[src/rtl/req_capture_stage_pkg.sv]
// Shared types and helpers for the request capture stage.
package req_capture_stage_pkg;

  typedef enum logic [0:0] {IDLE, OFFER} cap_state_t;

  function automatic int line_cnt(input int n);
    return 1 << n;
  endfunction

endpackage

[src/rtl/req_capture_stage_pick_highest.sv]
// Combinational highest-set-bit index plus any-set flag; zero latency.
module pick_highest
  import req_capture_stage_pkg::*;
#(
  parameter int N = 3
) (
  input  logic [line_cnt(N)-1:0] vec,
  output logic [N-1:0]           idx,
  output logic                   any
);

  always_comb begin
    idx = '0;
    any = 1'b0;
    // Ascending scan so the last (highest) set bit overrides lower ones.
    for (int i = 0; i < line_cnt(N); i++) begin
      if (vec[i]) begin
        idx = i[N-1:0];
        any = 1'b1;
      end
    end
  end

endmodule

[src/rtl/req_capture_stage.sv]
// Captures request rising edges into sticky pending bits and offers the highest eligible index on valid/ready.
// Edge to pending 1 cycle, to out_valid 2 cycles; an offer holds until out_ready, then one IDLE cycle before the next.
module req_capture_stage
  import req_capture_stage_pkg::*;
#(
  parameter int N     = 3,
  parameter int CNT_W = 8
) (
  input  logic                   clk,
  input  logic                   rst_n,
  input  logic                   enable,
  input  logic [line_cnt(N)-1:0] req,
  input  logic [line_cnt(N)-1:0] mask,
  output logic [line_cnt(N)-1:0] pend_vec,
  output logic                   out_valid,
  output logic [N-1:0]           out_idx,
  input  logic                   out_ready,
  output logic [CNT_W-1:0]       ovf_cnt
);

  localparam int L = line_cnt(N);

  cap_state_t       state_q, state_d;
  logic [L-1:0]     req_q, req_d;
  logic [L-1:0]     pending_q, pending_d;
  logic [L-1:0]     pend_vec_q, pend_vec_d;
  logic [N-1:0]     out_idx_q, out_idx_d;
  logic [CNT_W-1:0] ovf_cnt_q, ovf_cnt_d;

  logic [L-1:0] rise;
  logic [L-1:0] clr;
  logic         accept;
  logic [N-1:0] sel_idx;
  logic         sel_any;

  // Selection runs over the registered pend_vec, i.e. exactly what the encoder sees,
  // so a mask change takes effect on offers one cycle after it is applied.
  pick_highest #(.N(N)) u_pick (
    .vec (pend_vec_q),
    .idx (sel_idx),
    .any (sel_any)
  );

  always_comb begin
    accept = (state_q == OFFER) && out_ready;
    rise   = req & ~req_q;
    req_d  = req;

    clr = '0;
    clr[out_idx_q] = accept;

    // Set wins over clear so an edge on the accept cycle is re-offered later.
    pending_d  = rise | (pending_q & ~clr);
    pend_vec_d = pending_d & mask;

    ovf_cnt_d = ovf_cnt_q;
    if ((|(rise & pending_q & ~clr)) && (ovf_cnt_q != {CNT_W{1'b1}})) begin
      ovf_cnt_d = ovf_cnt_q + 1'b1;
    end

    state_d   = state_q;
    out_idx_d = out_idx_q;
    unique case (state_q)
      IDLE: begin
        if (enable && sel_any) begin
          out_idx_d = sel_idx;
          state_d   = OFFER;
        end
      end
      OFFER: begin
        if (out_ready) state_d = IDLE;
      end
      default: state_d = IDLE;
    endcase
  end

  always_ff @(posedge clk) begin
    if (!rst_n) begin
      state_q    <= IDLE;
      req_q      <= '0;
      pending_q  <= '0;
      pend_vec_q <= '0;
      out_idx_q  <= '0;
      ovf_cnt_q  <= '0;
    end else begin
      state_q    <= state_d;
      req_q      <= req_d;
      pending_q  <= pending_d;
      pend_vec_q <= pend_vec_d;
      out_idx_q  <= out_idx_d;
      ovf_cnt_q  <= ovf_cnt_d;
    end
  end

  assign pend_vec  = pend_vec_q;
  assign out_valid = (state_q == OFFER);
  assign out_idx   = out_idx_q;
  assign ovf_cnt   = ovf_cnt_q;

endmodule

[config.mk]
export PLATFORM = ihp-sg13g2
export DESIGN_NAME = req_capture_stage
export DESIGN_NICKNAME = d
export VERILOG_FILES = /design/src/rtl/req_capture_stage_pkg.sv /design/src/rtl/req_capture_stage_pick_highest.sv /design/src/rtl/req_capture_stage.sv
export SDC_FILE = /design/constraint.sdc
export NUM_CORES = 1
export LEC_CHECK = 0
export BUFFER_PORTS_ARGS = -buffer_cell sg13g2_buf_2
export CAP_MARGIN = 10
export CORE_AREA = 20 20 105 108
export DETAILED_ROUTE_END_ITERATION = 12
export DIE_AREA = 0 0 125 128
export PLACE_DENSITY = 0.67
export SYNTH_ARGS = -nofsm -noshare
export SYNTH_HDL_FRONTEND = slang
export SYNTH_HIERARCHICAL = 1
export SYNTH_SLANG_ARGS = --single-unit
[constraint.sdc]
create_clock -name clk -period 1.9 [get_ports clk]
set_clock_uncertainty 0.15 [all_clocks]
set_input_delay 0.095 -clock clk [delete_from_list [all_inputs] [get_ports clk]]
set_output_delay 0.095 -clock clk [all_outputs]
set_load 0.02 [all_outputs]
# Yosys cells after proc, flatten, opt, wreduce, memory -nomap -nowiden
# Index checks and enable logic that the tools add are counted.
# classes
n_addsub,1
order_cmp,2
n_eq_ne,1
n_mux,20
bitwise_logic,10
n_reduce_logical,6
# ops
op,n
8-bit AND,6
8-bit NOT,2
1-bit two-way mux,12
3-bit two-way mux,4
8-bit by 1-bit adder with 8-bit output (second input constant),1
8-bit != test (second input constant),1
8-bit bitwise OR,1
8-bit OR reduction,1
1-bit logical AND,4
3-bit by 4-bit less-than comparator with 1-bit output (second input constant),1
2-bit two-way mux,2
1-bit demux with 3-bit select,1
3-bit by 1-bit greater-or-equal comparator with 1-bit output (second input constant),1
1-bit one-hot mux with 2 select lines,1
2-bit AND reduction,1
1-bit NOT,1
# totals
regBits,36
in_bits,20
output_inout_bits,20

# Logic depth before layout (Yosys ltp)
# Gate-level depths: netlist (run 1).
# logic_depth
ltp_word,11
depth_mapped,8
depth_no_buf,6

# Hierarchy
# Netlist (run 1), hierarchy kept.
# by_module_without_submodules
module,n_inst,cells_per_inst,area_per_inst_um2,seq_area_each_um2
req_capture_stage,1,156,2986.2,1763.6
pick_highest,1,12,114.3,0.0

# Worst setup path after synthesis (run 1)
# OpenSTA, ideal clock, no wires.
# synth_path
path_kind,register to register
start,register state_q (netlist: out_valid)
end,register ovf_cnt_q[0] (netlist: ovf_cnt[0])
arrival_time_ns,1.129
t_required_ns,1.632
slack_ns,0.503
path_stages_with_launch,9
n_path_buf,2
cell_sequence,dfrbpq_1 > and3_1 > buf_8 > a21oi_2 > nor4_2 > and4_2 > buf_8 > nor2b_2 > mux2_1
# synth_via
elab_chain_len,6
# synth_lines
item,line,rtl
start: declaration,req_capture_stage.sv:23,"cap_state_t state_q, state_d;"
start signal: assignment,req_capture_stage.sv:86,state_q <= state_d;
1-bit logical AND,req_capture_stage.sv:45,accept = (state_q == OFFER) && out_ready;
8-bit AND (no source line),--,
8-bit NOT,req_capture_stage.sv:57,if ((|(rise & pending_q & ~clr)) && (ovf_cnt_q != {CNT_W{1'b1}})) begin
8-bit AND,req_capture_stage.sv:57,
8-bit OR reduction,req_capture_stage.sv:57,
1-bit logical AND,req_capture_stage.sv:57,
end signal: assignment,req_capture_stage.sv:91,ovf_cnt_q <= ovf_cnt_d;
end: declaration,req_capture_stage.sv:28,"logic [CNT_W-1:0] ovf_cnt_q, ovf_cnt_d;"
# No other way between the ends.
# A chain may end at the register's enable or synchronous reset.

# Worst setup path in the final report (run 1)
# layout_path
start,input out_ready
end,register ovf_cnt_q[4] (netlist: ovf_cnt[4])
# layout_via
elab_chain_len,6
# layout_lines
item,line,rtl
start: declaration,req_capture_stage.sv:17,"input logic out_ready,"
1-bit logical AND,req_capture_stage.sv:45,
8-bit AND (no source line),--,
8-bit NOT,req_capture_stage.sv:57,
8-bit AND,req_capture_stage.sv:57,
8-bit OR reduction,req_capture_stage.sv:57,
1-bit logical AND,req_capture_stage.sv:57,
# No other way between the ends.

==> reports/qor.yml, run 1 <==
crit_fanout: 8
avgRoutedWirePerCell_um: 21.17
whs_path_depth: 4
relSlewSlack: 0.9036
hold-path-endpoint: "ovf_cnt[7]$_SDFFE_PN0P_"
power_mw: 1.630
wl_metal3_um: 2471
rows: 22
p_sw_uw: 277.8
yosysMostFrequentCell: "dfrbpq_1"
root_buffer: "buf_4"
power_leakage_nw: 198.0
drive_gt1_frac: 0.2202
critical_path.cell_chain: "dlygate4sd3_1 -> buf_2 -> and3_1 -> a21oi_2 -> nor4_2 -> and4_2 -> buf_1 -> or3_2 -> a21oi_1"
vdd_drop_max_mv: 5.177
antenna_left: 0
first_pass_iters: 4
hold_path_class: "in -> reg"
cp.arrival_ns: 1.62
synth_xor_xnor_area_share: 0
finalHoldViolCount: 0
synth_top_area_share: 0.5688
p_per_area_mw_per_mm2: 390.0
die_h_um: 128
synth_simple_gate_area_share: 0.2546
drc: 0
hold_slack_ns: 0.05381
synth_comb_area_leader: "simple AND/OR/NAND/NOR gates"
maxSlewViolCount: 0
metal2_length_um: 3330
dp.final_hpwl_um: 4523
swShare: 0.1704
grt-ovfl-total: 0
reg2reg_slack_ns: 0.30
final_nets: 295
cts.sinks: 36
cts_max_level: 3
rsz0062_at_grt: "false"
hp-start: "rst_n"
tapCellCount: 0
ctsLongestPathBuffers: 2
r2r_end: "ovf_cnt[4]$_SDFFE_PN0P_"
io_pins: 40
finalSetupTns_ns: 0
metal4WireLength_um: 62
required_ns: 1.85
ys_seq_area_frac: 0.5688
max_freq_ghz: 0.5994
yosys_warnings: 4
synth_area_leaders: "dfrbpq_1 (57%), and2_1 (6.7%), a21oi_1 (3.8%)"
drv_fanout: 0
cts_tree: "built"
p_comb_frac: 0.110
grt_usage: 0.05285
syn_to_final_growth_pct: 34.82
maxCapViolCount: 0
critPathKind: "in -> reg"
grt_max_degree: 9
cp_top_family: "simple AND/OR/NAND/NOR gates"
nFillCells: 390
grt_pass1_wl_um: 9000
start_kind: "input port"
antenna_found_initial: 0
antennaDiodeCount: 0
p_clk_frac: 0.215
syn_area_sq_mm: 0.003101
initial_core_util: 0.4414
syn_area_per_cell_sq_um: 18.46
setup_viol: 0
seq_power_share: 0.674
synth-compound-area-share: 0.1035
cts_buffers: 9
drtIter0Drc: 48
core-area_sq_mm: 0.007025
status: "finished clean"
synthTopCellsByCount: "dfrbpq_1 (36), and2_1 (23), a21oi_1 (13)"
clk_latency_ns: 0.22
tightest_slew_ns: 0.2416
p_int_mw: 1.352
wl_um: 5864
gp_congestion: 0.5134
syn-instance-count: 168
cpMaxStageDelayCell: "dlygate4sd3_1"
min_period_ns: 1.668
r2r-start: "out_valid$_SDFF_PN0_"
synth-seq-cells: 36
die_x_um: 125
synth.area.mux_share: 0.02926
endpoint_kind: "flip-flop"
num_vias: 1399
routed_via_density: 5.051
yosysUniqueCellTypes: 31
synth_top_flop_cell: "dfrbpq_1"
dieArea_sq_mm: 0.01600
crit_buf_inv: 3
yosysTopAreaCell: "dfrbpq_1"
grt_pass1_vias: 1412
rr_worst_depth: 7
port_buffers: 39
fin_crit_sh: 0.8781
path_clk_slew_ns: 0.04
postCtsSetupBuffers: 0
max_stage_delay_ns: 0.35
==> through the flow <==
step	instance area, sq um	utilization	std cells	worst slack [ns]
after CTS	4180	0.5950	277	0.2328
after global routing	4180	0.5950	277	0.1481
after floorplan	3355	-	203	0.5034
final	4180	0.5950	277	0.2317
after detailed placement	3669	0.5222	242	0.3058
after global placement	3669	0.5222	242	0.3737
==> power groups by stage <==
stage                     combinational (mW)  clock [mW]  sequential (mW)
after detailed placement               0.152           0             1.11
after global placement                 0.151           0             1.11
after CTS                              0.180       0.362             1.10
after global routing                   0.197       0.394             1.10
after floorplan                       0.0969           0             1.12
final                                  0.180       0.351             1.10
==> flip-flops by register name (all words and copies together), names as in the netlist <==
signal	count
out_idx	3
out_valid	1
ovf_cnt	8
pend_vec	8
pending_q	8
req_q	8
==> layout make-up <==
class	count	area (sq um)	area share
Sequential cell	36	1764	0.4219
Multi-Input combinational cell	116	1201	0.2873
Tie cell	36	261.3	0.06250
Inverter	11	59.88	0.01432
Timing Repair Buffer	65	742.1	0.1775
Clock buffer	9	130.6	0.03125
Clock inverter	4	21.77	0.005208
==> tightest hold or removal path, stage by stage <==
cell and delay (ns):
buf_2 0.10, inv_1 0.08, nor2_1 0.04, a21o_1 0.08
==> worst max-delay path by stage <==
| stage | from | endpoint | slack, ns | depth (start not counted) |
|---|---|---|---|---|
| 2_1_floorplan | out_valid$_SDFF_PN0_ | ovf_cnt[0]$_SDFFE_PN0P_ | 0.50 | 8 |
| 3_3_place_gp | out_valid$_SDFF_PN0_ | ovf_cnt[2]$_SDFFE_PN0P_ | 0.37 | 7 |
| 3_5_place_dp | out_valid$_SDFF_PN0_ | ovf_cnt[4]$_SDFFE_PN0P_ | 0.31 | 7 |
| 4_1_cts | out_ready | ovf_cnt[4]$_SDFFE_PN0P_ | 0.23 | 9 |
| 5_1_grt | out_ready | ovf_cnt[4]$_SDFFE_PN0P_ | 0.15 | 9 |
| 6_report | out_ready | ovf_cnt[4]$_SDFFE_PN0P_ | 0.23 | 9 |
==> kinds of logic (layout without fill, tap and decap cells) <==
kind of cell           after synthesis  count (layout)
muxes                                5               5
buffers and inverters               15              89
other                                1              36
DFF                                 36              36
and+or+nand+nor                     79              79
AOI/OAI and AO/OA                   32              32
==> layer usage <==
metal | GRT usage | up-vias | part of all wire
Metal5 | 0 | - | 0
Metal4 | 0 | 0 | 0.011
Metal3 | 0.07658 | 16 | 0.42
Metal2 | 0.1445 | 598 | 0.57
Metal1 | - | 785 | -
==> what timing repair did <==
| action | 4_1_cts | 5_1_grt |
|---|---|---|
| setup endpoints to repair | 0 | 0 |
| hold buffers | 22 | 0 |
| hold endpoints to repair | 25 | 0 |
| resized for setup | 0 | 0 |
==> placed cells by master (no fill, tap or decap), types with 8 or more instances in the layout <==
| cell type | synthesis | routed |
|---|---|---|
| a21oi_1 | 13 | 13 |
| buf_4 | 1 | 9 |
| buf_2 | 0 | 39 |
| tiehi | 1 | 36 |
| nand2b_1 | 8 | 8 |
| and2_1 | 23 | 23 |
| inv_1 | 11 | 15 |
| o21ai_1 | 8 | 8 |
| nand2_1 | 8 | 8 |
| dlygate4sd3_1 | 0 | 22 |
| nor2_1 | 11 | 11 |
| dfrbpq_1 | 36 | 36 |
No activity file was read; power rests on OpenSTA's default activity.
==> inputs of run 2 (changes only) <==
--- a/config.mk
+++ b/config.mk
@@ -7,10 +7,10 @@
 export LEC_CHECK = 0
 export BUFFER_PORTS_ARGS = -buffer_cell sg13g2_buf_2
 export CAP_MARGIN = 10
-export CORE_AREA = 20 20 105 108
+export CORE_AREA = 20 20 95 98
 export DETAILED_ROUTE_END_ITERATION = 12
-export DIE_AREA = 0 0 125 128
-export PLACE_DENSITY = 0.67
+export DIE_AREA = 0 0 115 118
+export PLACE_DENSITY = 0.83
 export SYNTH_ARGS = -nofsm -noshare
 export SYNTH_HDL_FRONTEND = slang
 export SYNTH_HIERARCHICAL = 1
==> reports/qor.yml, run 2 (synthesized netlist as in run 1, its figures left out) <==
status: "finished clean"
syn_to_final_growth_pct: 35.34
seq_area_sq_mm: 0.001764  # unchanged
whs_path_depth: 3  # -1
num_vias: 1417  # +1.3%
rows: 19  # -14%
nFillCells: 213  # -45%
rsz0062_at_grt: "false"
final_nets: 296  # +0.34%
core-area_sq_mm: 0.005343  # -24%
layout_commonest_cell: "buf_2"
hold-path-endpoint: "pending_q[6]$_SDFF_PN0_"
routed_via_density: 5.097  # +0.92%
grt_pass1_vias: 1468  # +4.0%
fin_crit_sh: 0.8878  # +0.009775
clk_latency_ns: 0.22  # about the same
maxSlewViolCount: 0  # unchanged
grt-ovfl-total: 0  # unchanged
drc: 0  # unchanged
min_period_ns: 1.687  # +0.01857 ns
r2r_end: "ovf_cnt[2]$_SDFFE_PN0P_"
maxCapViolCount: 0  # unchanged
drive_gt1_frac: 0.2194  # -0.0007921
port_buffers: 39  # unchanged
dieArea_sq_mm: 0.01357  # -15%
io_pins: 40  # unchanged
hp-start: "rst_n"
p_per_area_mw_per_mm2: 391.4  # +0.36%
first_pass_iters: 4  # unchanged
dp.final_hpwl_um: 4278  # -5.4%
antenna_left: 0  # unchanged
gp_congestion: 0.4873  # -5.1%
cts_tree: "built"
grt_pass1_wl_um: 9381  # +4.2%
finalHoldViolCount: 0  # unchanged
antennaDiodeCount: 0  # unchanged
cts_buffers: 9  # unchanged
start_kind: "input port"
relSlewSlack: 0.9052  # +0.001580
drtIter0Drc: 72  # +50%
required_ns: 1.85  # about the same
die_x_um: 115  # -8.0%
cts.sinks: 36  # unchanged
tapCellCount: 0  # unchanged
endpoint_kind: "flip-flop"
crit_start: "out_ready"
finalSetupTns_ns: 0  # unchanged
mostFrequentLayoutCells: "buf_2 (39), dfrbpq_1 (36), tiehi (36)"
max_freq_ghz: 0.5928  # -1.1%
multiInputGateArea_sq_mm: 0.001201  # unchanged
drv_fanout: 0  # unchanged
hold_buffers: 23  # +4.5%
setup_viol: 0  # unchanged
die_h_um: 118  # -7.8%
cts_max_level: 3  # unchanged
postCtsSetupBuffers: 0  # unchanged
tightest_slew_ns: 0.2376  # -0.003960 ns
critPathKind: "in -> reg"
rr_worst_depth: 7  # unchanged
grt_usage: 0.06498  # +0.01213
grt_max_degree: 9  # unchanged
vdd_drop_max_mv: 5.740  # +11%
power_mw: 1.643  # +0.76%
root_buffer: "buf_4"
cts_resized: 0  # unchanged
reg2reg_slack_ns: 0.28  # -0.02 ns
path_clk_slew_ns: 0.04  # about the same
r2r-start: "out_valid$_SDFF_PN0_"
power_leakage_nw: 102.7  # -48%
hold_path_class: "in -> reg"
crit_fanout: 8  # unchanged
cp.arrival_ns: 1.63  # about the same
ctsLongestPathBuffers: 2  # unchanged
avgRoutedWirePerCell_um: 21.47  # +1.4%
antenna_found_initial: 0  # unchanged
wl_um: 5970  # +1.8%
initial_core_util: 0.5803  # +0.1389
-- run 2: cell count changes in the layout (fill, tap and decap cells not counted) --
cell,change
dlygate4sd3_1,+1
-- run 2: worst max path at each step --
stage,to,slack (ns)
final,ovf_cnt[2]$_SDFFE_PN0P_,0.21
after global routing,ovf_cnt[2]$_SDFFE_PN0P_,0.11
after CTS,ovf_cnt[2]$_SDFFE_PN0P_,0.22
after detailed placement,ovf_cnt[4]$_SDFFE_PN0P_,0.33
after global placement,ovf_cnt[3]$_SDFFE_PN0P_,0.38
after floorplan,ovf_cnt[0]$_SDFFE_PN0P_,0.50
-- run 2: power breakdown --
| part | internal (mW) | switching (mW) |
|---|---|---|
| Combinational | 0.0999 | 0.0853 |
| Clock | 0.180 | 0.179 |
| Sequential | 1.07 | 0.0240 |
| Total | 1.35 | 0.288 |
-- run 2: critical path: stages --
cell,delay (ns)
dlygate4sd3_1,0.35
buf_2,0.08
and3_1,0.24
a21oi_1,0.12
nor4_2,0.13
and4_2,0.24
buf_1,0.17
o21ai_1,0.12
a21oi_1,0.08
-- run 2: stage by stage --
| stage | setup slack [ns] | std cells | utilization | hold WS [ns] | instance area [sq um] |
|---|---|---|---|---|---|
| 3_5_place_dp | 0.3299 | 242 | 0.6866 | 0.09599 | 3669 |
| 5_1_grt | 0.1119 | 278 | 0.7854 | 0.07260 | 4197 |
| 2_1_floorplan | 0.5034 | 203 | - | 0.03154 | 3355 |
| 4_1_cts | 0.2166 | 278 | 0.7854 | 0.06030 | 4197 |
| 6_report | 0.2131 | 278 | 0.7854 | 0.05710 | 4197 |
| 3_3_place_gp | 0.3781 | 242 | 0.6866 | 0.09456 | 3669 |
-- run 2: area by class of cell --
type / count / share of cell area
flip-flops and latches: 36 / 0.4202
multi-input cells: 116 / 0.2862
repair buffers: 66 / 0.1807
tie cells: 36 / 0.06226
clock buffers: 9 / 0.03113
inverters: 11 / 0.01427
clock inverters: 4 / 0.005188
-- run 2: metal layers --
layer | part of all wire | GRT usage | vias up | wire (um)
Metal1 | - | - | 784 | -
Metal5 | 0 | 0 | - | 0
Metal2 | 0.59 | 0.1763 | 601 | 3510
Metal4 | 0.022 | 0 | 0 | 132
Metal3 | 0.39 | 0.09196 | 32 | 2328
==> inputs of run 3 (changes only) <==
--- a/config.mk
+++ b/config.mk
@@ -5,7 +5,7 @@
 export SDC_FILE = /design/constraint.sdc
 export NUM_CORES = 1
 export LEC_CHECK = 0
-export BUFFER_PORTS_ARGS = -buffer_cell sg13g2_buf_2
+export BUFFER_PORTS_ARGS = -buffer_cell sg13g2_buf_4
 export CAP_MARGIN = 10
 export CORE_AREA = 20 20 95 98
 export DETAILED_ROUTE_END_ITERATION = 12
==> reports/qor.yml, run 3 (synthesized netlist as in run 1, its figures left out) <==
initial_core_util: 0.5803  # unchanged
critPathKind: "in -> reg"
tapCellCount: 0  # unchanged
critical_path.cell_chain: "dlygate4sd3_1 -> buf_4 -> and3_1 -> a21oi_1 -> nor4_2 -> and4_2 -> buf_1 -> or3_2 -> a21oi_1"
cts_max_level: 3  # unchanged
max_stage_delay_ns: 0.35  # about the same
dp.cells: 242  # unchanged
drtIter0Drc: 91  # +26%
root_buffer: "buf_4"
grt_pass1_vias: 1544  # +5.2%
antennaDiodeCount: 0  # unchanged
ctsLongestPathBuffers: 2  # unchanged
finalHoldViolCount: 0  # unchanged
hold_path_class: "in -> reg"
die_x_um: 115  # unchanged
maxSlewViolCount: 0  # unchanged
maxCapViolCount: 0  # unchanged
dp.final_hpwl_um: 4701  # +9.9%
cpMaxStageDelayCell: "dlygate4sd3_1"
grt_pass1_wl_um: 10090  # +7.6%
drc: 0  # unchanged
path_clk_slew_ns: 0.04  # about the same
core-area_sq_mm: 0.005343  # unchanged
max_freq_ghz: 0.5841  # -1.5%
p_per_area_mw_per_mm2: 377.2  # -3.6%
syn_to_final_growth_pct: 42.19
rows: 19  # unchanged
layout_commonest_cell: "buf_4"
avgRoutedWirePerCell_um: 22.88  # +6.6%
grt-ovfl-total: 0  # unchanged
required_ns: 1.84  # about the same
first_pass_iters: 4  # unchanged
dieArea_sq_mm: 0.01357  # unchanged
antenna_found_initial: 0  # unchanged
endpoint_kind: "flip-flop"
drv_fanout: 0  # unchanged
die_h_um: 118  # unchanged
cts_tree: "built"
drive_gt1_frac: 0.2194  # unchanged
rsz0062_at_grt: "false"
routed_via_density: 5.320  # +4.4%
io_pins: 40  # unchanged
path_common_cell: "a21oi_1"
postCtsSetupBuffers: 0  # unchanged
cp.arrival_ns: 1.65  # +0.02 ns
relSlewSlack: 0.8990  # -0.006248
clk_latency_ns: 0.22  # about the same
grt_max_degree: 9  # unchanged
status: "finished clean"
cts_resized: 0  # unchanged
cts_buffers: 9  # unchanged
setup_viol: 0  # unchanged
num_vias: 1479  # +4.4%
final_nets: 296  # unchanged
wl_um: 6362  # +6.6%
tightest_slew_ns: 0.2533  # +0.01567 ns
mostFrequentLayoutCells: "buf_4 (48), dfrbpq_1 (36), tiehi (36)"
finalSetupTns_ns: 0  # unchanged
vdd_drop_max_mv: 3.310  # -42%
gp_congestion: 0.4848  # -0.51%
antenna_left: 0  # unchanged
crit_fanout: 8  # unchanged
power_leakage_nw: 90.94  # -11%
fin_crit_sh: 0.9011  # +0.01321
cts.sinks: 36  # unchanged
grt_usage: 0.07005  # +0.005069
min_period_ns: 1.712  # +0.02511 ns
final_cells: 278  # unchanged
port_buffers: 39  # unchanged
start_kind: "input port"
run 3: report_power, final:
part | switching, mW | total, mW | internal [mW]
Combinational | 0.0889 | 0.207 | 0.118
Sequential | 0.0261 | 1.10 | 1.07
Clock | 0.175 | 0.355 | 0.180
run 3: timing repair:
| item | CTS | global route |
|---|---|---|
| hold buffers | 23 | 0 |
| hold endpoints to repair | 25 | 0 |
| endpoints found under the setup margin | 0 | 0 |
run 3: worst paths after layout:
path / startpoint / to / slack [ns] / cells past startpoint
worst max-delay path: out_ready / ovf_cnt[2]$_SDFFE_PN0P_ / 0.19 / 9
worst min-delay path: rst_n / ovf_cnt[7]$_SDFFE_PN0P_ / 0.04 / 3
worst max register to register: out_valid$_SDFF_PN0_ / ovf_cnt[2]$_SDFFE_PN0P_ / 0.27 / 7
worst min register to register: ovf_cnt[3]$_SDFFE_PN0P_ / ovf_cnt[3]$_SDFFE_PN0P_ / 0.19 / 2
run 3: metal layers:
| layer | vias to the layer above | wire length [um] | track usage | share of wire |
|---|---|---|---|---|
| Metal2 | 644 | 3858 | 0.1977 | 0.61 |
| Metal3 | 45 | 2285 | 0.09306 | 0.36 |
| Metal4 | 2 | 207 | 0 | 0.033 |
| Metal1 | 788 | - | - | - |
| Metal5 | - | 11 | 0 | 0.0017 |
run 3: worst max-delay path, delay by kind of cell:
family | cells | cell delay, ns
and+or+nand+nor | 4 | 0.75
buffers and inverters | 3 | 0.62
AOI/OAI and AO/OA | 2 | 0.18
run 3: per-stage QoR:
stage	instance area, sq um	setup WS (ns)	power, mW	utilization	hold slack, ns
final	4409	0.1880	1.663	0.8251	0.04234
after CTS	4409	0.1935	1.663	0.8251	0.03667
after global routing	4409	0.1106	1.727	0.8251	0.03364
after global placement	3881	0.3816	1.275	0.7263	0.09581
after detailed placement	3881	0.2847	1.285	0.7263	0.09599
after floorplan	3355	0.5034	1.214	-	0.03154
run 3: cell type report:
class	instances	area [sq um]
Clock buffer	9	130.6
Clock inverter	4	21.77
Fill cell	211	934.4
Inverter	11	59.88
Multi-Input combinational cell	116	1201
Sequential cell	36	1764
Tie cell	36	261.3
Timing Repair Buffer	66	970.7
